## config.mk

```make
export PLATFORM = ihp-sg13g2
export DESIGN_NAME = csr_arbiter_flat
export DESIGN_NICKNAME = d
export VERILOG_FILES = /design/src/rtl/csr_arbiter_if.sv /design/src/rtl/csr_arbiter.sv /design/src/flat_wrapper.sv
export SDC_FILE = /design/constraint.sdc
export NUM_CORES = 1
export LEC_CHECK = 0
export BUFFER_PORTS_ARGS = -buffer_cell sg13g2_buf_2
export CORE_MARGIN = 18
export CORE_UTILIZATION = 48
export CTS_BUF_LIST = sg13g2_buf_8
export CTS_CLUSTER_SIZE = 6
export DETAILED_ROUTE_END_ITERATION = 12
export GPL_TIMING_DRIVEN = 1
export PLACE_DENSITY_LB_ADDON = 0.2
export SYNTH_ARGS = -nofsm -noshare
export SYNTH_HDL_FRONTEND = slang
export SYNTH_SLANG_ARGS = --single-unit
export TNS_END_PERCENT = 50
```

## constraint.sdc

```tcl
create_clock -name clk -period 1.55 [get_ports clk]
set_clock_uncertainty 0.2 [all_clocks]
set_input_delay 0.155 -clock clk [delete_from_list [all_inputs] [get_ports clk]]
set_output_delay 0.155 -clock clk [all_outputs]
set_load 0.01 [all_outputs]
```

## src/rtl/csr_arbiter_if.sv

```systemverilog
// csr_arbiter_if
// Bundles the two requester ports (core pipeline, debug module) and the
// CSR file access port that csr_arbiter sits between.
//   slave  : the arbiter's view (takes requests, drives grants/responses
//            and the CSR file access inputs)
//   master : the environment's view (requesters plus the CSR file)
interface csr_arbiter_if #(
    parameter int XLEN  = 32,
    parameter int RFLEN = 5,
    parameter int F3W   = 3
);
    // core requester
    logic             core_req;
    logic [XLEN-1:0]  core_addr;
    logic [XLEN-1:0]  core_reg;
    logic [XLEN-1:0]  core_imm;
    logic [RFLEN-1:0] core_rs;
    logic [F3W-1:0]   core_f3;
    logic             core_debug;
    logic             core_flush;
    logic             core_gnt;
    logic             core_rvalid;
    logic             core_err;
    logic [XLEN-1:0]  core_rdata;

    // debug requester
    logic             dbg_req;
    logic [XLEN-1:0]  dbg_addr;
    logic [XLEN-1:0]  dbg_wdata;
    logic             dbg_write;
    logic             dbg_gnt;
    logic             dbg_rvalid;
    logic             dbg_err;
    logic [XLEN-1:0]  dbg_rdata;

    // CSR file access port
    logic [XLEN-1:0]  csr_addr;
    logic [XLEN-1:0]  csr_reg_in;
    logic [XLEN-1:0]  csr_imm_in;
    logic [RFLEN-1:0] csr_rs;
    logic [F3W-1:0]   csr_f3;
    logic             csr_write;
    logic             csr_debug;
    logic [XLEN-1:0]  csr_reg_out;
    logic             csr_illegal;

    modport slave (
        input  core_req, core_addr, core_reg, core_imm, core_rs, core_f3,
               core_debug, core_flush,
        output core_gnt, core_rvalid, core_err, core_rdata,
        input  dbg_req, dbg_addr, dbg_wdata, dbg_write,
        output dbg_gnt, dbg_rvalid, dbg_err, dbg_rdata,
        output csr_addr, csr_reg_in, csr_imm_in, csr_rs, csr_f3,
               csr_write, csr_debug,
        input  csr_reg_out, csr_illegal
    );

    modport master (
        output core_req, core_addr, core_reg, core_imm, core_rs, core_f3,
               core_debug, core_flush,
        input  core_gnt, core_rvalid, core_err, core_rdata,
        output dbg_req, dbg_addr, dbg_wdata, dbg_write,
        input  dbg_gnt, dbg_rvalid, dbg_err, dbg_rdata,
        input  csr_addr, csr_reg_in, csr_imm_in, csr_rs, csr_f3,
               csr_write, csr_debug,
        output csr_reg_out, csr_illegal
    );
endinterface

```

## src/rtl/csr_arbiter.sv

```systemverilog
// csr_arbiter
// Shares the single CSR file between the core pipeline (Zicsr) and the
// debug module (abstract-command CSR access). One access per three cycles:
// grant (IDLE) -> CSR access (ACCESS) -> response pulse (RESP).
// Ports:
//   clk    clock
//   rst_n  asynchronous active-low reset
//   bus    csr_arbiter_if.slave: core/debug request+response ports and the
//          CSR file access port
//
// state  | meaning
// IDLE   | arbitrate; combinational grant, latch winner's fields
// ACCESS | drive csr_write, capture read data / illegal flag
// RESP   | one-cycle rvalid pulse to the owner
module csr_arbiter #(
    parameter int XLEN  = 32,
    parameter int RFLEN = 5,
    parameter int F3W   = 3
) (
    input  logic         clk,
    input  logic         rst_n,
    csr_arbiter_if.slave bus
);
    typedef enum logic [1:0] {
        IDLE   = 2'd0,
        ACCESS = 2'd1,
        RESP   = 2'd2
    } state_t;

    localparam logic [F3W-1:0] F3_CSRRW = F3W'(1);
    localparam logic [F3W-1:0] F3_CSRRS = F3W'(2);

    state_t state, state_nxt;

    logic             owner_dbg;   // 1 = debug module owns the current access
    logic             last_dbg;    // 1 = debug module won the most recent grant
    logic             gnt_core, gnt_dbg, kill;

    logic [XLEN-1:0]  h_addr, h_reg, h_imm;
    logic [RFLEN-1:0] h_rs;
    logic [F3W-1:0]   h_f3;
    logic             h_debug;

    logic [XLEN-1:0]  core_rdata_q, dbg_rdata_q;
    logic             core_err_q, dbg_err_q;

    always_ff @(posedge clk or negedge rst_n) begin
        if (!rst_n) state <= IDLE;
        else        state <= state_nxt;
    end

    always_comb begin
        state_nxt = state;
        case (state)
            IDLE:    if (gnt_core || gnt_dbg) state_nxt = ACCESS;
            ACCESS:  state_nxt = kill ? IDLE : RESP;
            RESP:    state_nxt = IDLE;
            default: state_nxt = IDLE;
        endcase
    end

    always_comb begin
        gnt_core        = 1'b0;
        gnt_dbg         = 1'b0;
        // Grants are combinational, so they are qualified with rst_n to
        // stay low while reset is held even if a request is pending.
        if (state == IDLE && rst_n) begin
            // On a tie the requester that did not win last time gets it.
            if (bus.core_req && (!bus.dbg_req || last_dbg)) gnt_core = 1'b1;
            else if (bus.dbg_req)                           gnt_dbg  = 1'b1;
        end
        kill            = (state == ACCESS) && !owner_dbg && bus.core_flush;
        bus.core_gnt    = gnt_core;
        bus.dbg_gnt     = gnt_dbg;
        bus.csr_write   = (state == ACCESS) && !kill;
        bus.core_rvalid = (state == RESP) && !owner_dbg;
        bus.dbg_rvalid  = (state == RESP) && owner_dbg;
    end

    always_ff @(posedge clk or negedge rst_n) begin
        if (!rst_n) begin
            owner_dbg    <= 1'b0;
            last_dbg     <= 1'b1;
            h_addr       <= '0;
            h_reg        <= '0;
            h_imm        <= '0;
            h_rs         <= '0;
            h_f3         <= '0;
            h_debug      <= 1'b0;
            core_rdata_q <= '0;
            core_err_q   <= 1'b0;
            dbg_rdata_q  <= '0;
            dbg_err_q    <= 1'b0;
        end else begin
            if (gnt_core) begin
                owner_dbg <= 1'b0;
                last_dbg  <= 1'b0;
                h_addr    <= bus.core_addr;
                h_reg     <= bus.core_reg;
                h_imm     <= bus.core_imm;
                h_rs      <= bus.core_rs;
                h_f3      <= bus.core_f3;
                h_debug   <= bus.core_debug;
            end else if (gnt_dbg) begin
                // Debug reads become CSRRS with rs=0 so the CSR file
                // suppresses the write; debug writes become CSRRW.
                owner_dbg <= 1'b1;
                last_dbg  <= 1'b1;
                h_addr    <= bus.dbg_addr;
                h_reg     <= bus.dbg_write ? bus.dbg_wdata : '0;
                h_imm     <= '0;
                h_rs      <= '0;
                h_f3      <= bus.dbg_write ? F3_CSRRW : F3_CSRRS;
                h_debug   <= 1'b1;
            end
            if (state == ACCESS && !kill) begin
                if (owner_dbg) begin
                    dbg_rdata_q  <= bus.csr_reg_out;
                    dbg_err_q    <= bus.csr_illegal;
                end else begin
                    core_rdata_q <= bus.csr_reg_out;
                    core_err_q   <= bus.csr_illegal;
                end
            end
        end
    end

    assign bus.csr_addr   = h_addr;
    assign bus.csr_reg_in = h_reg;
    assign bus.csr_imm_in = h_imm;
    assign bus.csr_rs     = h_rs;
    assign bus.csr_f3     = h_f3;
    assign bus.csr_debug  = h_debug;
    assign bus.core_rdata = core_rdata_q;
    assign bus.core_err   = core_err_q;
    assign bus.dbg_rdata  = dbg_rdata_q;
    assign bus.dbg_err    = dbg_err_q;

endmodule

```

## src/flat_wrapper.sv

```systemverilog
// flat-port wrapper written by rule: the top's interface ports become plain ports
module csr_arbiter_flat 
#(
    parameter int XLEN  = 32,
    parameter int RFLEN = 5,
    parameter int F3W   = 3
)
  (clk, rst_n, bus_core_req, bus_core_addr, bus_core_reg, bus_core_imm, bus_core_rs, bus_core_f3, bus_core_debug, bus_core_flush, bus_core_gnt, bus_core_rvalid, bus_core_err, bus_core_rdata, bus_dbg_req, bus_dbg_addr, bus_dbg_wdata, bus_dbg_write, bus_dbg_gnt, bus_dbg_rvalid, bus_dbg_err, bus_dbg_rdata, bus_csr_addr, bus_csr_reg_in, bus_csr_imm_in, bus_csr_rs, bus_csr_f3, bus_csr_write, bus_csr_debug, bus_csr_reg_out, bus_csr_illegal);
  csr_arbiter_if #(.XLEN(XLEN), .RFLEN(RFLEN), .F3W(F3W)) bus_i ();
  input  logic clk;
  input  logic rst_n;
  input wire logic [$bits(bus_i.core_req)-1:0] bus_core_req;
  input wire logic [$bits(bus_i.core_addr)-1:0] bus_core_addr;
  input wire logic [$bits(bus_i.core_reg)-1:0] bus_core_reg;
  input wire logic [$bits(bus_i.core_imm)-1:0] bus_core_imm;
  input wire logic [$bits(bus_i.core_rs)-1:0] bus_core_rs;
  input wire logic [$bits(bus_i.core_f3)-1:0] bus_core_f3;
  input wire logic [$bits(bus_i.core_debug)-1:0] bus_core_debug;
  input wire logic [$bits(bus_i.core_flush)-1:0] bus_core_flush;
  output wire logic [$bits(bus_i.core_gnt)-1:0] bus_core_gnt;
  output wire logic [$bits(bus_i.core_rvalid)-1:0] bus_core_rvalid;
  output wire logic [$bits(bus_i.core_err)-1:0] bus_core_err;
  output wire logic [$bits(bus_i.core_rdata)-1:0] bus_core_rdata;
  input wire logic [$bits(bus_i.dbg_req)-1:0] bus_dbg_req;
  input wire logic [$bits(bus_i.dbg_addr)-1:0] bus_dbg_addr;
  input wire logic [$bits(bus_i.dbg_wdata)-1:0] bus_dbg_wdata;
  input wire logic [$bits(bus_i.dbg_write)-1:0] bus_dbg_write;
  output wire logic [$bits(bus_i.dbg_gnt)-1:0] bus_dbg_gnt;
  output wire logic [$bits(bus_i.dbg_rvalid)-1:0] bus_dbg_rvalid;
  output wire logic [$bits(bus_i.dbg_err)-1:0] bus_dbg_err;
  output wire logic [$bits(bus_i.dbg_rdata)-1:0] bus_dbg_rdata;
  output wire logic [$bits(bus_i.csr_addr)-1:0] bus_csr_addr;
  output wire logic [$bits(bus_i.csr_reg_in)-1:0] bus_csr_reg_in;
  output wire logic [$bits(bus_i.csr_imm_in)-1:0] bus_csr_imm_in;
  output wire logic [$bits(bus_i.csr_rs)-1:0] bus_csr_rs;
  output wire logic [$bits(bus_i.csr_f3)-1:0] bus_csr_f3;
  output wire logic [$bits(bus_i.csr_write)-1:0] bus_csr_write;
  output wire logic [$bits(bus_i.csr_debug)-1:0] bus_csr_debug;
  input wire logic [$bits(bus_i.csr_reg_out)-1:0] bus_csr_reg_out;
  input wire logic [$bits(bus_i.csr_illegal)-1:0] bus_csr_illegal;
  assign bus_i.core_req = bus_core_req;
  assign bus_i.core_addr = bus_core_addr;
  assign bus_i.core_reg = bus_core_reg;
  assign bus_i.core_imm = bus_core_imm;
  assign bus_i.core_rs = bus_core_rs;
  assign bus_i.core_f3 = bus_core_f3;
  assign bus_i.core_debug = bus_core_debug;
  assign bus_i.core_flush = bus_core_flush;
  assign bus_core_gnt = bus_i.core_gnt;
  assign bus_core_rvalid = bus_i.core_rvalid;
  assign bus_core_err = bus_i.core_err;
  assign bus_core_rdata = bus_i.core_rdata;
  assign bus_i.dbg_req = bus_dbg_req;
  assign bus_i.dbg_addr = bus_dbg_addr;
  assign bus_i.dbg_wdata = bus_dbg_wdata;
  assign bus_i.dbg_write = bus_dbg_write;
  assign bus_dbg_gnt = bus_i.dbg_gnt;
  assign bus_dbg_rvalid = bus_i.dbg_rvalid;
  assign bus_dbg_err = bus_i.dbg_err;
  assign bus_dbg_rdata = bus_i.dbg_rdata;
  assign bus_csr_addr = bus_i.csr_addr;
  assign bus_csr_reg_in = bus_i.csr_reg_in;
  assign bus_csr_imm_in = bus_i.csr_imm_in;
  assign bus_csr_rs = bus_i.csr_rs;
  assign bus_csr_f3 = bus_i.csr_f3;
  assign bus_csr_write = bus_i.csr_write;
  assign bus_csr_debug = bus_i.csr_debug;
  assign bus_i.csr_reg_out = bus_csr_reg_out;
  assign bus_i.csr_illegal = bus_csr_illegal;
  csr_arbiter #(.XLEN(XLEN), .RFLEN(RFLEN), .F3W(F3W)) u_core (.clk(clk), .rst_n(rst_n), .bus(bus_i));
endmodule
```

## ihp-sg13g2_excerpts/config.mk

```make
# From ihp-sg13g2/config.mk (excerpt)
# The design's config.mk overrides what is set with ?=.
export DONT_USE_CELLS += \
sg13g2_lgcp_1 \
sg13g2_sighold \
sg13g2_slgcp_1 \
sg13g2_dfrbp_2
export IO_PLACER_V ?= Metal2
export IO_PLACER_H ?= Metal3
export CORE_MARGIN ?= 17.5
export PLACE_DENSITY ?= 0.65
export MIN_ROUTING_LAYER    ?= Metal2
export MAX_ROUTING_LAYER    ?= Metal5
```

## ihp-sg13g2_excerpts/tech.lef

```lef
# From ihp-sg13g2/lef/sg13g2_tech.lef (excerpt)
LAYER Metal2
  TYPE ROUTING ;
  DIRECTION VERTICAL ;
  PITCH 0.48 ;
  WIDTH 0.20 ;
END Metal2
LAYER Metal3
  TYPE ROUTING ;
  DIRECTION HORIZONTAL ;
  PITCH 0.42 ;
  WIDTH 0.20 ;
END Metal3
LAYER Metal4
  TYPE ROUTING ;
  DIRECTION VERTICAL ;
  PITCH 0.48 ;
  WIDTH 0.20 ;
END Metal4
LAYER Metal5
  TYPE ROUTING ;
  DIRECTION HORIZONTAL ;
  PITCH 0.42 ;
  WIDTH 0.20 ;
END Metal5
# From ihp-sg13g2/lef/sg13g2_stdcell.lef (excerpt)
SITE CoreSite
  CLASS CORE ;
  SIZE 0.48 BY 3.78 ;
END CoreSite
```

## ihp-sg13g2_excerpts/setRC.tcl

```tcl
# From ihp-sg13g2/setRC.tcl (excerpt)
# Resistance in kohm and capacitance in pF, per um of wire. Final timing uses extracted values instead.
set_layer_rc -layer Metal2 -resistance 2.53519E-03 -capacitance 1.69121E-04
set_layer_rc -layer Metal3 -resistance 1.54329E-03 -capacitance 1.82832E-04
set_layer_rc -layer Metal4 -resistance 6.31424E-04 -capacitance 1.66454E-04
set_layer_rc -layer Metal5 -resistance 6.84051E-04 -capacitance 8.57431E-05
set_wire_rc -signal -resistance 2.07259E-03 -capacitance 1.73072E-04
set_wire_rc -clock -resistance 2.48603E-03 -capacitance 1.44812E-04
```

## ihp-sg13g2_excerpts/cells.lib

```liberty
/* Parts of the Liberty data used for synthesis and timing (excerpt, values as in the source). It
   holds, for a selection of cell families, the type with the most total area after synthesis of run
   1. Some cells of the worst setup path after synthesis of run 1 are included. Delay tables are
   given for some arcs of that path. Everything else is left out. */
/* ihp-sg13g2/lib/sg13g2_stdcell_typ_1p20V_25C.lib */
library (sg13g2_stdcell_typ_1p20V_25C) {
  delay_model : table_lookup;
  capacitive_load_unit (1,pf);
  leakage_power_unit : "1pW";
  time_unit : "1ns";
  voltage_unit : "1V";
  nom_temperature : 25;
  nom_voltage : 1.2;
  operating_conditions (sg13g2_stdcell_typ_1p20V_25C) {
    process : 1;
    temperature : 25;
    voltage : 1.2;
  }
  lu_table_template (TIMING_DELAY_7x7ds1) {
    variable_1 : input_net_transition;
    variable_2 : total_output_net_capacitance;
  }
  cell (sg13g2_a22oi_1) {
    area : 10.8486;
    cell_leakage_power : 138.865;
    pin (Y) {
      direction : "output";
      function : "!((A1*A2)+(B1*B2))";
    }
    pin (A1) {
      direction : "input";
      capacitance : 0.00310361;
    }
    pin (A2) {
      direction : "input";
      capacitance : 0.00309569;
    }
    pin (B1) {
      direction : "input";
      capacitance : 0.00303787;
    }
    pin (B2) {
      direction : "input";
      capacitance : 0.00301539;
    }
  }
  cell (sg13g2_buf_4) {
    area : 14.5152;
    pin (X) {
      direction : "output";
      function : "A";
      timing () {
        related_pin : "A";
        timing_sense : positive_unate;
        timing_type : combinational;
        cell_fall (TIMING_DELAY_7x7ds1) {
          index_1 ("0.0186, 0.0966, 0.174, 0.3294, 0.6408, 1.263, 2.5074");
          index_2 ("0.001, 0.0936, 0.156, 0.2592, 0.432, 0.72, 1.2");
          values ( \
            "0.0624446, 0.126646, 0.162059, 0.219971, 0.3164, 0.47678, 0.744084", \
            "0.0998451, 0.165055, 0.200625, 0.258456, 0.354944, 0.515315, 0.782426", \
            "0.124525, 0.191821, 0.227359, 0.285247, 0.381483, 0.541902, 0.809068", \
            "0.159644, 0.231784, 0.267445, 0.325087, 0.421314, 0.581694, 0.848629", \
            "0.206049, 0.287523, 0.324136, 0.381138, 0.476863, 0.636349, 0.903047", \
            "0.260422, 0.356317, 0.393672, 0.451581, 0.546171, 0.704788, 0.970741", \
            "0.316414, 0.433542, 0.476436, 0.536923, 0.632485, 0.792146, 1.05667" \
          );
        }
      }
    }
    pin (A) {
      direction : "input";
      capacitance : 0.00370215;
    }
  }
  cell (sg13g2_dfrbpq_1) {
    area : 48.9888;
    cell_leakage_power : 510.516;
    pin (Q) {
      direction : "output";
      function : "IQ";
      timing () {
        related_pin : "CLK";
        timing_sense : non_unate;
        timing_type : rising_edge;
        cell_fall (TIMING_DELAY_7x7ds1) {
          index_1 ("0.0186, 0.0966, 0.174, 0.3294, 0.6408, 1.263, 2.5074");
          index_2 ("0.001, 0.0234, 0.039, 0.0648, 0.108, 0.18, 0.3");
          values ( \
            "0.154285, 0.209118, 0.243731, 0.300859, 0.396453, 0.555453, 0.820278", \
            "0.191894, 0.246853, 0.281603, 0.338701, 0.434144, 0.593605, 0.857955", \
            "0.217177, 0.272107, 0.306819, 0.363899, 0.459339, 0.618299, 0.883161", \
            "0.253708, 0.308658, 0.343414, 0.400468, 0.495945, 0.654813, 0.919667", \
            "0.304544, 0.359502, 0.394272, 0.451322, 0.546755, 0.705678, 0.97054", \
            "0.373717, 0.428682, 0.463415, 0.520528, 0.615938, 0.774976, 1.03977", \
            "0.460282, 0.51517, 0.549932, 0.607023, 0.702482, 0.861511, 1.12629" \
          );
        }
      }
    }
    pin (CLK) {
      direction : "input";
      capacitance : 0.00276968;
    }
    pin (D) {
      direction : "input";
      capacitance : 0.00141962;
    }
    pin (RESET_B) {
      direction : "input";
      capacitance : 0.00508666;
    }
    ff (IQ,IQN) {
      clear : "RESET_B'";
      clocked_on : "CLK";
      next_state : "D";
    }
  }
  cell (sg13g2_inv_8) {
    area : 18.144;
    pin (Y) {
      direction : "output";
      function : "!(A)";
      timing () {
        related_pin : "A";
        timing_sense : negative_unate;
        timing_type : combinational;
        cell_rise (TIMING_DELAY_7x7ds1) {
          index_1 ("0.0186, 0.0966, 0.174, 0.3294, 0.6408, 1.263, 2.5074");
          index_2 ("0.001, 0.1872, 0.312, 0.5184, 0.864, 1.44, 2.4");
          values ( \
            "0.0163317, 0.0846279, 0.12808, 0.199868, 0.319812, 0.520044, 0.853016", \
            "0.0300496, 0.127015, 0.172225, 0.244338, 0.364367, 0.565383, 0.897713", \
            "0.0366033, 0.160663, 0.211124, 0.285928, 0.406703, 0.606652, 0.940107", \
            "0.0441293, 0.212411, 0.276005, 0.363332, 0.492021, 0.694798, 1.02802", \
            "0.0523154, 0.28743, 0.373348, 0.487656, 0.642536, 0.864862, 1.20697", \
            "0.0593359, 0.384414, 0.507394, 0.663035, 0.869787, 1.14378, 1.53119", \
            "0.062054, 0.504316, 0.679407, 0.904246, 1.1909, 1.56416, 2.05753" \
          );
        }
      }
    }
    pin (A) {
      direction : "input";
      capacitance : 0.0224507;
    }
  }
  cell (sg13g2_mux2_1) {
    area : 18.144;
    cell_leakage_power : 246.339;
    pin (X) {
      direction : "output";
      function : "(!S*A0)+(S*A1)";
    }
    pin (A0) {
      direction : "input";
      capacitance : 0.00278055;
    }
    pin (A1) {
      direction : "input";
      capacitance : 0.00288461;
    }
    pin (S) {
      direction : "input";
      capacitance : 0.00505031;
    }
  }
}
```

# The excerpt's cells in the synthesized netlist of run 1
synth_cells_by_type:
  columns: ["cell_type", "count", "total_area_um2"]
  rows:
  - ["dfrbpq_1", 175, 8573.0]
  - ["mux2_1", 66, 1197.5]
  - ["a22oi_1", 105, 1139.1]
  - ["buf_4", 18, 261.3]
  - ["inv_8", 1, 18.1]
  - ["other types (20)", 253, 1981.3]
  - ["all cells", 618, 13170.4]

# Cell delays on the worst setup path before layout of run 1
# OpenSTA, ideal clock, no wires.
synth_launch:
  kind: "flip-flop to flip-flop"
  launch_clock_arrival_ns: 0.0000
synth_arcs:
  columns: ["cell_type", "pins", "edges", "input_transition_ns", "load_cap_pF", "arc_delay_ns"]
  rows:
  - ["dfrbpq_1", "CLK -> Q", "rise -> fall", 0.0000, 0.0177, 0.1861]
  - ["nor2_2", "A -> Y", "fall -> rise", 0.0622, 0.0119, 0.0871]
  - ["nand4_1", "C -> Y", "rise -> fall", 0.0703, 0.0036, 0.1167]
  - ["buf_4", "A -> X", "fall -> fall", 0.0806, 0.0355, 0.1164]
  - ["inv_8", "A -> Y", "fall -> rise", 0.0431, 0.0638, 0.0467]
  - ["buf_16", "A -> X", "rise -> rise", 0.0434, 0.0478, 0.0773]
  - ["buf_8", "A -> X", "rise -> rise", 0.0269, 0.0315, 0.0718]
  - ["a22oi_1", "A2 -> Y", "rise -> fall", 0.0294, 0.0028, 0.0604]
  - ["inv_1", "A -> Y", "fall -> rise", 0.0508, 0.0014, 0.0299]
synth_path_end:
  arrival_time_ns: 0.7924
  required_time_ns: 1.2340
  path_slack_ns: 0.4416

==> results by group, run 1 <==
Die
  – Tap Cells: 0
  – Placeable core area: 26840 um^2
  – Horizontal die dimension: 201.7 um
  – Vertical extent of the die: 201.7 um
  – Initial Utilization: 0.4909
  – Number of top-level pins: 384
  – Area enclosed by the die boundary: 40670 um^2
  – Cell Rows: 43

STA
  – Final Critical Period: 1.474 ns
  – Unrepaired setup endpoints after global routing: true
  – Final count of negative-setup-slack endpoints: 0
  – Max Transition Viols Final: 0
  – Slew at the pin closest to its max-slew limit: 0.2408 ns
  – Slew headroom: 0.9040
  – Final worst-path cycle share: 0.9512
  – Fmax achieved: 0.6782 GHz
  – Number of endpoints with negative hold slack in the final report: 0
  – Number of max-fanout violations in the final report: 1
  – Worst hold-check slack: 0.02829 ns

Power and ir drop
  – Portion of total power attributed to sequential cells: 0.543
  – Fraction of power spent switching nets: 0.2341
  – Combinational Power Share: 0.229
  – Max rail drop VDD: 0.007366 V
  – Static leakage: 588.7 nW
  – Power per standard cell area: 762.1 nW/um^2
  – Sum of internal, switching and leakage power: 16.38 mW
  – Pint: 12.54 mW
  – Clock share of power: 0.229
  – Switching power: 3.833 mW

GRT
  – Global router's overall resource usage: 0.1463
  – Number of global-route vias before repair: 8092
  – Wire length of the first global-routing pass: 66880 um
  – Pin count of the biggest net entering global routing: 17
  – Number of antenna violations at the first check in global routing: 0
  – GR Overflow Total: 0

Final layout
  – Diodes inserted: 0
  – Synth-to-layout area growth: 63.10%
  – Final Net Count: 1526
  – Fraction of final layout cells with drive strength greater than 1: 0.3441
  – Layout filler cell count: 875

Min path
  – Path class of the lowest-slack min-delay path: in -> async

Logic synthesis
  – Area fraction of the dominant cell type after synthesis: 0.6509
  – Share of synthesized area occupied by flip-flops and latches: 0.6509
  – Largest cells by area after synthesis: dfrbpq_1 65%, mux2_1 9.1%, a22oi_1 8.6%, inv_1 4.5%, a21oi_1 2.4%
  – Total standard cell area after synthesis: 13170 um^2
  – Number of nets produced by synthesis: 826
  – Post-synth top area cell: dfrbpq_1
  – Mapped Cells: 618
  – Avg Inst Size Synth: 21.32 um^2
  – Yosys cell types: 25
  – Synthesis Warnings: 1
  – Flip-flop and latch count after synthesis: 175

Placed design
  – Port Buffers: 383
  – Routability congestion estimate from global placement: 0.6204
  – DP Wirelength: 28220 um

Critical path
  – Arrival time worst endpoint: 1.12 ns
  – Startpoint type of the worst setup path: input pin
  – Highest fanout seen on the critical path: 8
  – Critical-path top delay cell: dlygate4sd3_1
  – Type of destination of the critical path: primary output
  – Critical path start-end classification: in -> out
  – Crit-path max cell delay: 0.36 ns
  – Crit path required time: 1.19 ns
  – Critical Path, Cell by Cell: dlygate4sd3_1, buf_2, nand4_1, buf_4, inv_8, buf_4, buf_8, buf_2

Route
  – Detailed router's first-iteration violation count: 670
  – Number of antenna-violating nets in the routed design: 0
  – Number of remaining DRC errors: 0
  – Mean routed wirelength per cell: 34.44 um
  – WL final: 45840 um
  – Post-DR vias/cell: 6.056
  – Detailed Routing Iterations Pass 1: 5
  – Via count: 8061

Clock tree
  – CTS tree: done
  – Buffer type at the clock tree root: buf_8
  – Max Buffers Root-to-Sink: 3
  – Later-pin clock latency in the skew report: 0.30 ns
  – H-tree levels: 5
  – Number of sinks on the clock net: 175
  – Clk slew on worst S/H paths: 0.03 ns
  – Total clock buffers created by CTS: 49

Status
  – Failing checks: fanout limit
  – Status: complete, but fails checks

Job
  – Number of max-cap violations: 0
-- metal layers --
layer	vias up	global-route usage	wire length, um
Metal1	3672	-	-
Metal2	3885	0.3746	22810
Metal5	-	0	61
Metal3	494	0.2141	19160
Metal4	10	0.01736	3808
-- path summary, 6_finish.rpt --
| kind | from | end | slack (ns) | cells past startpoint |
|---|---|---|---|---|
| setup / recovery | bus_core_req | bus_core_gnt | 0.08 | 8 |
| setup reg to reg | u_core.state[0]$_DFFE_PN0P_ | u_core.bus.csr_reg_in[3]$_DFFE_PN0P_ | 0.09 | 7 |
| hold reg to reg | u_core.bus.csr_addr[9]$_DFFE_PN0P_ | u_core.bus.csr_addr[9]$_DFFE_PN0P_ | 0.10 | 2 |
| min in group clk | rst_n | u_core.owner_dbg$_DFFE_PN0P_ | 0.03 | 4 |
| max in group asynchronous | rst_n | u_core.bus.csr_f3[2]$_DFFE_PN0P_ | 0.43 | 5 |
| hold / removal | rst_n | u_core.bus.csr_reg_in[14]$_DFFE_PN0P_ | 0.03 | 2 |
-- synthesized netlist by cell type --
cell / instances
dfrbpq_1: 175
inv_1: 108
a22oi_1: 105
mux2_1: 66
nand2_1: 37
a21oi_1: 35
o21ai_1: 32
buf_4: 18
buf_2: 16
buf_8: 7
and2_1: 2
nand3_1: 2
nand4_1: 2
nor3_1: 2
a21o_1: 1
buf_1: 1
buf_16: 1
inv_2: 1
inv_8: 1
nand2b_1: 1
nor2_1: 1
nor2_2: 1
nor2b_1: 1
or2_1: 1
or3_1: 1
-- final cells by class --
type                       count  area [um^2]  share of cell area
sequential                   175         8575              0.3991
timing repair buffer         692         7699              0.3583
multi-input combinational    290         3364              0.1565
clock inverter                15        81.65            0.003800
inverter                     110        613.3             0.02854
clock buffer                  49         1156             0.05379
-- cell families after synthesis --
logic type,after synthesis,synth area share
flip-flops,175,0.6509
AO/OA/AOI/OAI,173,0.1336
buffers and inverters,153,0.09395
multiplexers,66,0.09092
AND/OR/NAND/NOR,51,0.03058
-- repair_timing --
| action | CTS | global route |
|---|---|---|
| cloned | 0 | 0 |
| endpoints found under the hold margin | 176 | 0 |
| endpoints found under the setup margin | 1 | 17 |
| hold buffers | 207 | 0 |
| setup buffers | 2 | 0 |
| pin swaps | 1 | 1 |
| resized for setup | 4 | 9 |
-- power by group through the flow --
| stage | registers, mW | clock network, mW | logic [mW] |
|---|---|---|---|
| finish | 8.89 | 3.74 | 3.75 |
| global route | 8.99 | 3.93 | 3.99 |
| CTS | 8.82 | 3.70 | 3.58 |
| detailed placement | 8.84 | 0 | 3.24 |
| global placement | 8.84 | 0 | 3.18 |
| floorplan | 9.04 | 0 | 1.13 |
-- stage by stage --
stage	utilization	cell area, um^2	cells	setup slack, ns	setup TNS (ns)
6_report	0.8006	21490	1331	0.07559	0
5_1_grt	0.8006	21490	1331	-0.003044	-0.003044
4_1_cts	0.7998	21460	1331	0.003622	0
3_5_place_dp	0.6266	16820	1058	0.1054	0
3_3_place_gp	0.6264	16810	1057	0.1634	0
2_1_floorplan	-	13170	618	0.4416	0
-- worst max-delay path: cells and delay by family --
family / cells / cell delay (ns)
buffers and inverters: 7 / 0.87
AND/OR/NAND/NOR: 1 / 0.09
-- cell usage in the layout (no fill, tap or decap), types with 4 or more instances in the layout --
cell type / n
buf_2: 398
buf_1: 80
dfrbpq_1: 174
a21oi_1: 35
buf_8: 52
mux2_1: 66
nand2_1: 37
a22oi_1: 105
buf_4: 4
o21ai_1: 32
dlygate4sd3_1: 206
inv_1: 123
-- flip-flops by register name (all words and copies together), names as in the netlist --
name                   count
u_core.bus.core_err        1
u_core.bus.core_rdata     32
u_core.bus.csr_reg_in     32
u_core.bus.csr_debug       1
u_core.bus.csr_imm_in     32
u_core.bus.csr_rs          5
u_core.bus.dbg_err         1
u_core.last_dbg            1
u_core.owner_dbg           1
u_core.bus.csr_f3          3
u_core.bus.dbg_rdata      32
u_core.state               2
u_core.bus.csr_addr       32
(Power assumes the default switching activity.)
==> run 2, diff against run 1 <==
--- a/config.mk
+++ b/config.mk
@@ -5,9 +5,10 @@
 export SDC_FILE = /design/constraint.sdc
 export NUM_CORES = 1
 export LEC_CHECK = 0
+export ABC_AREA = 1
 export BUFFER_PORTS_ARGS = -buffer_cell sg13g2_buf_2
 export CORE_MARGIN = 18
-export CORE_UTILIZATION = 48
+export CORE_UTILIZATION = 49
 export CTS_BUF_LIST = sg13g2_buf_8
 export CTS_CLUSTER_SIZE = 6
 export DETAILED_ROUTE_END_ITERATION = 12
==> results by group, run 2 <==
Status
  – Status: complete, but fails checks
  – Failing checks: fanout limit

Route
  – Number of remaining DRC errors: 0
  – WL final: 49720 um
  – Number of antenna-violating nets in the routed design: 0
  – Metal3 routed wirelength: 20200 um
  – Detailed Routing Iterations Pass 1: 5
  – Via count: 9434
  – Post-DR vias/cell: 5.907
  – Routed wire length on Metal4: 4253 um
  – Metal2 wire length: 25200 um
  – Detailed router's first-iteration violation count: 786
  – Mean routed wirelength per cell: 31.13 um

Critical path
  – Critical path launch point: bus_core_req
  – Critical path capture point: u_core.bus.csr_addr[1]$_DFFE_PN0P_
  – Critical path start-end classification: in -> reg
  – Arrival time worst endpoint: 1.50 ns
  – Highest fanout seen on the critical path: 8
  – Endpoint of the worst-slack reg-to-reg timing path: u_core.bus.csr_addr[30]$_DFFE_PN0P_
  – Startpoint type of the worst setup path: input pin
  – Reg2Reg Depth: 8
  – R2R Path Start: u_core.state[1]$_DFFE_PN0P_
  – Worst-case register-to-register setup slack: 0.05 ns
  – Crit path required time: 1.53 ns
  – Type of destination of the critical path: flop

Clock tree
  – Number of sinks on the clock net: 175
  – Clk slew on worst S/H paths: 0.03 ns
  – CTS tree: done
  – Total clock buffers created by CTS: 49
  – Max Buffers Root-to-Sink: 3
  – H-tree levels: 5
  – Later-pin clock latency in the skew report: 0.30 ns
  – Buffer type at the clock tree root: buf_8

STA
  – Fmax achieved: 0.6576 GHz
  – Slew headroom: 0.8977
  – Final worst-path cycle share: 0.9811
  – Number of max-fanout violations in the final report: 1
  – Final Critical Period: 1.521 ns
  – Max Transition Viols Final: 0
  – Post-route setup TNS: 0 ns
  – Number of endpoints with negative hold slack in the final report: 0
  – Slew at the pin closest to its max-slew limit: 0.2566 ns
  – Final count of negative-setup-slack endpoints: 0

Logic synthesis
  – Predominant post-synthesis flop cell: dfrbpq_1
  – Largest cells by area after synthesis: dfrbpq_1 61%, nand2_1 17%, o21ai_1 6.8%, nand3_1 6.3%, inv_1 3.1%
  – Area fraction of the dominant cell type after synthesis: 0.6120
  – Avg Inst Size Synth: 16.14 um^2
  – Flip-flop and latch count after synthesis: 175
  – Total standard cell area after synthesis: 14010 um^2
  – Mapped Cells: 868
  – Yosys cell types: 19
  – Share of synthesized area occupied by flip-flops and latches: 0.6120
  – Most frequent cells after synthesis: 333 x nand2_1, 175 x dfrbpq_1, 105 x o21ai_1, 98 x nand3_1, 80 x inv_1
  – Number of nets produced by synthesis: 1076
  – Synthesis Warnings: 1
  – Post-synth top area cell: dfrbpq_1
  – Cell with the most instances after synthesis: nand2_1

Die
  – Placeable core area: 28020 um^2
  – Cell Rows: 44
  – Initial Utilization: 0.4999
  – Number of top-level pins: 384
  – Tap Cells: 0
  – Horizontal die dimension: 205.1 um
  – Area enclosed by the die boundary: 42060 um^2
  – Vertical extent of the die: 205.1 um

Power and ir drop
  – Fraction of power spent switching nets: 0.2704
  – Power per standard cell area: 832.8 nW/um^2
  – Pint: 13.77 mW
  – Portion of total power attributed to sequential cells: 0.525
  – Combinational Power Share: 0.277
  – Switching power: 5.106 mW
  – Sum of internal, switching and leakage power: 18.88 mW
  – Clock share of power: 0.199
  – Max rail drop VDD: 0.01817 V
  – Static leakage: 584.1 nW

Final layout
  – Final Net Count: 1792
  – Fraction of final layout cells with drive strength greater than 1: 0.2949
  – Top library cells by usage in the layout, fill and taps aside: 405 x buf_2, 331 x nand2_1, 207 x dlygate4sd3_1
  – Synth-to-layout area growth: 61.85%
  – Final instance count without filler cells: 1597
  – Diodes inserted: 0
  – Commonest non-fill, non-tap cell in the layout: buf_2

GRT
  – Wire length of the first global-routing pass: 71320 um
  – Pin count of the biggest net entering global routing: 17
  – Number of antenna violations at the first check in global routing: 0
  – GR Overflow Total: 0
  – Number of global-route vias before repair: 9146
  – Global router's overall resource usage: 0.1520

Placed design
  – Number of placed cells counting well taps: 1322
  – Routability congestion estimate from global placement: 0.5992
  – Port Buffers: 383
  – DP Wirelength: 30670 um

Min path
  – Path class of the lowest-slack min-delay path: in -> async

Job
  – Number of max-cap violations: 0
[run 2: power by group through the flow]
stage	clock network, mW	logic, mW	registers, mW
floorplan	0	1.65	10.1
global placement	0	4.50	9.81
detailed placement	0	4.58	9.85
CTS	3.71	4.94	9.82
global route	3.95	5.65	10.0
finish	3.75	5.23	9.90
[run 2: how the worst min path moves through the flow]
stage	end	slack (ns)	depth (start not counted)
after CTS	u_core.bus.csr_imm_in[29]$_DFFE_PN0P_	0.01	2
after global routing	u_core.last_dbg$_DFFE_PN1P_	0.04	2
after global placement	u_core.bus.core_rdata[9]$_DFFE_PN0P_	0.08	2
after floorplan	u_core.bus.core_err$_DFFE_PN0P_	0.05	0
final	u_core.bus.csr_addr[29]$_DFFE_PN0P_	0.06	2
after detailed placement	u_core.bus.dbg_err$_DFFE_PN0P_	0.08	2
[run 2: layer usage]
| layer | GRT usage | up-vias | part of all wire |
|---|---|---|---|
| Metal1 | - | 4331 | - |
| Metal2 | 0.3929 | 4512 | 0.51 |
| Metal3 | 0.2164 | 580 | 0.41 |
| Metal4 | 0.02161 | 11 | 0.086 |
| Metal5 | 0 | - | 0.0014 |
[run 2: through the flow]
| step | util | setup slack, ns | area, um^2 | hold slack (ns) |
|---|---|---|---|---|
| after global routing | 0.8091 | -0.01238 | 22670 | 0.04453 |
| after global placement | 0.6400 | 0.1341 | 17930 | 0.07608 |
| after floorplan | - | 0.4011 | 14010 | 0.05201 |
| after CTS | 0.8055 | -0.02573 | 22570 | 0.01426 |
| after detailed placement | 0.6405 | -0.08772 | 17950 | 0.08056 |
| final | 0.8091 | 0.02929 | 22670 | 0.06269 |
[run 2: worst max-delay path, cell delays in order]
cell,delay [ns]
dlygate4sd3_1,0.39
inv_1,0.05
a21oi_2,0.08
buf_1,0.17
buf_1,0.20
buf_2,0.17
nand3_1,0.12
nand2_1,0.06
nand2_1,0.06
nand2_1,0.05
[run 2: area by class of cell]
cell class / count / area (um^2)
multi-input combinational: 555 / 4456
clock inverter: 15 / 81.65
clock buffer: 49 / 1156
sequential: 175 / 8577
timing repair buffer: 721 / 7943
fill: 955 / 5351
inverter: 82 / 457.2
[run 2: logic make-up (layout without fill, tap and decap cells)]
family / Yosys count / after routing / synth area share
AOI/OAI and AO/OA: 110 / 110 / 0.07163
buffers and inverters: 138 / 867 / 0.07060
DFF: 175 / 175 / 0.6120
and+or+nand+nor: 445 / 445 / 0.2457
[run 2: timing repair]
item | in CTS | in global routing
setup endpoints to repair | 23 | 93
pin swaps | 0 | 2
hold buffers | 207 | 0
endpoints found under the hold margin | 173 | 0
resized for setup | 3 | 17
setup buffers | 0 | 5
==> run 3, diff against run 2 <==
--- a/config.mk
+++ b/config.mk
@@ -6,7 +6,7 @@
 export NUM_CORES = 1
 export LEC_CHECK = 0
 export ABC_AREA = 1
-export BUFFER_PORTS_ARGS = -buffer_cell sg13g2_buf_2
+export BUFFER_PORTS_ARGS = -buffer_cell sg13g2_buf_4
 export CORE_MARGIN = 18
 export CORE_UTILIZATION = 49
 export CTS_BUF_LIST = sg13g2_buf_8
==> constraint.sdc (replaced) <==
create_clock -name clk -period 1.55 [get_ports clk]
set_clock_uncertainty 0.2 [all_clocks]
set_input_delay 0.2325 -clock clk [delete_from_list [all_inputs] [get_ports clk]]
set_output_delay 0.2325 -clock clk [all_outputs]
set_load 0.01 [all_outputs]
==> results by group, run 3 (synthesis results as in run 2) <==
GRT
  – Number of antenna violations at the first check in global routing: 0
  – GR Overflow Total: 0
  – Global router's overall resource usage: 0.1729
  – Pin count of the biggest net entering global routing: 17
  – Wire length of the first global-routing pass: 79800 um
  – Number of global-route vias before repair: 9550

Critical path
  – Critical Path, Cell by Cell: dlygate4sd3_1, buf_4, nor3_2, nand2b_1, buf_4
  – R2R Path Start: u_core.state[0]$_DFFE_PN0P_
  – Crit path required time: 1.12 ns
  – Path length in cells of the critical path: 5
  – Highest fanout seen on the critical path: 3
  – Critical path's most frequent cell: buf_4
  – Arrival time worst endpoint: 1.04 ns
  – Type of destination of the critical path: primary output
  – Startpoint type of the worst setup path: input pin
  – Endpoint of the worst-slack reg-to-reg timing path: u_core.bus.csr_imm_in[2]$_DFFE_PN0P_
  – Critical path start-end classification: in -> out
  – Reg2Reg Depth: 7
  – Worst path top cell family by delay: buffers and inverters
  – Critical-path top delay cell: dlygate4sd3_1
  – Buf/Inv on CP: 3
  – Worst-case register-to-register setup slack: 0.09 ns
  – Crit-path max cell delay: 0.38 ns

Placed design
  – Port Buffers: 383
  – Routability congestion estimate from global placement: 0.6015
  – DP Wirelength: 32430 um
  – Number of placed cells counting well taps: 1327

Min path
  – Critical hold path startpoint: bus_core_req
  – Path class of the lowest-slack min-delay path: in -> reg
  – Instance count along the most critical hold path: 5
  – Worst min-delay path endpoint: u_core.last_dbg$_DFFE_PN1P_

Die
  – Placeable core area: 28020 um^2
  – Initial Utilization: 0.4999
  – Vertical extent of the die: 205.1 um
  – Number of top-level pins: 384
  – Cell Rows: 44
  – Tap Cells: 0
  – Area enclosed by the die boundary: 42060 um^2
  – Horizontal die dimension: 205.1 um

Route
  – Number of remaining DRC errors: 0
  – Via count: 9877
  – Detailed router's first-iteration violation count: 865
  – Mean routed wirelength per cell: 35.39 um
  – Detailed Routing Iterations Pass 1: 4
  – Metal3 routed wirelength: 22240 um
  – Metal2 wire length: 28640 um
  – Post-DR vias/cell: 6.158
  – Routed wire length on Metal4: 5865 um
  – Number of antenna-violating nets in the routed design: 0
  – WL final: 56770 um
  – Top Metal Used: Metal5

Final layout
  – Final Net Count: 1799
  – Final instance count without filler cells: 1604
  – Diodes inserted: 0
  – Commonest non-fill, non-tap cell in the layout: buf_4
  – Layout filler cell count: 716
  – Top library cells by usage in the layout, fill and taps aside: 391 x buf_4, 333 x nand2_1, 203 x dlygate4sd3_1
  – Synth-to-layout area growth: 77.67%
  – Fraction of final layout cells with drive strength greater than 1: 0.2980

STA
  – Slew headroom: 0.8922
  – Final worst-path cycle share: 0.9529
  – Max Transition Viols Final: 0
  – Slew at the pin closest to its max-slew limit: 0.2703 ns
  – Final Critical Period: 1.477 ns
  – Final count of negative-setup-slack endpoints: 0
  – Number of endpoints with negative hold slack in the final report: 0
  – Number of max-fanout violations in the final report: 1
  – Worst hold-check slack: 0.07064 ns
  – Fmax achieved: 0.6771 GHz

Power and ir drop
  – Static leakage: 521.8 nW
  – Max rail drop VDD: 0.02428 V
  – Power per standard cell area: 821.2 nW/um^2

Clock tree
  – CTS tree: done
  – Clk slew on worst S/H paths: 0.03 ns
  – Max Buffers Root-to-Sink: 3
  – Later-pin clock latency in the skew report: 0.31 ns
  – Number of sinks on the clock net: 175
  – H-tree levels: 5
  – Buffer type at the clock tree root: buf_8
  – Total clock buffers created by CTS: 49

Job
  – Number of max-cap violations: 0

Status
  – Status: complete, but fails checks
  – Failing checks: fanout limit
-- run 3: cell count changes in the layout (fill, tap and decap cells not counted), sizes merged --
cell	delta
buf	+11
dlygate4sd3	-4
-- run 3: what timing repair did --
item                                    CTS  global route
cloned                                    0             0
endpoints found under the setup margin    1            46
setup buffers                             1             9
gates resized for setup                   1            16
pin swaps                                 1             3
hold buffers                            203             0
endpoints found under the hold margin   172             0
-- run 3: where the power goes --
part | switching (mW) | total, mW | internal (mW)
Combinational | 3.15 | 6.56 | 3.41
Clock | 1.47 | 3.82 | 2.35
Sequential | 0.995 | 10.1 | 9.06
Total | 5.62 | 20.4 | 14.8
-- run 3: stage by stage --
stage                 util  setup slack, ns  area (um^2)    TNS [ns]  power (mW)
detailed placement  0.7210          0.01511        20200           0       15.66
global route        0.8881       -0.0003993        24890  -0.0003993       21.14
floorplan                -           0.3320        14010           0       11.75
CTS                 0.8839          0.01889        24770           0       19.70
finish              0.8881          0.07303        24890           0       20.44
global placement    0.7210          0.08896        20200           0       15.49
-- run 3: worst min-delay path: stages --
cell and delay, ns:
buf_4 0.06, a21oi_1 0.07, nand2_1 0.06, inv_1 0.06
o21ai_1 0.05
-- run 3: area by class of cell --
type	count	area [um^2]	area share
Clock buffer	49	1156	0.04644
Sequential cell	175	8577	0.3446
Clock inverter	15	81.65	0.003281
Inverter	82	457.2	0.01837
Timing Repair Buffer	728	10170	0.4086
Multi-Input combinational cell	555	4445	0.1786
-- run 3: how the worst max path moves through the flow --
stage	startpoint	endpoint	slack [ns]
finish	bus_core_flush	bus_csr_write	0.07
global route	u_core.state[1]$_DFFE_PN0P_	u_core.bus.csr_imm_in[2]$_DFFE_PN0P_	-0.0004
CTS	u_core.state[0]$_DFFE_PN0P_	bus_dbg_gnt	0.02
detailed placement	rst_n	u_core.bus.csr_addr[5]$_DFFE_PN0P_	0.02
global placement	rst_n	u_core.bus.csr_reg_in[13]$_DFFE_PN0P_	0.09
floorplan	u_core.state[1]$_DFFE_PN0P_	bus_csr_write	0.33
-- run 3: routing by layer --
layer / GRT usage / up-vias
Metal2: 0.4574 / 4826
Metal5: 0 / -
Metal4: 0.03104 / 10
Metal1: - / 4347
Metal3: 0.2329 / 694
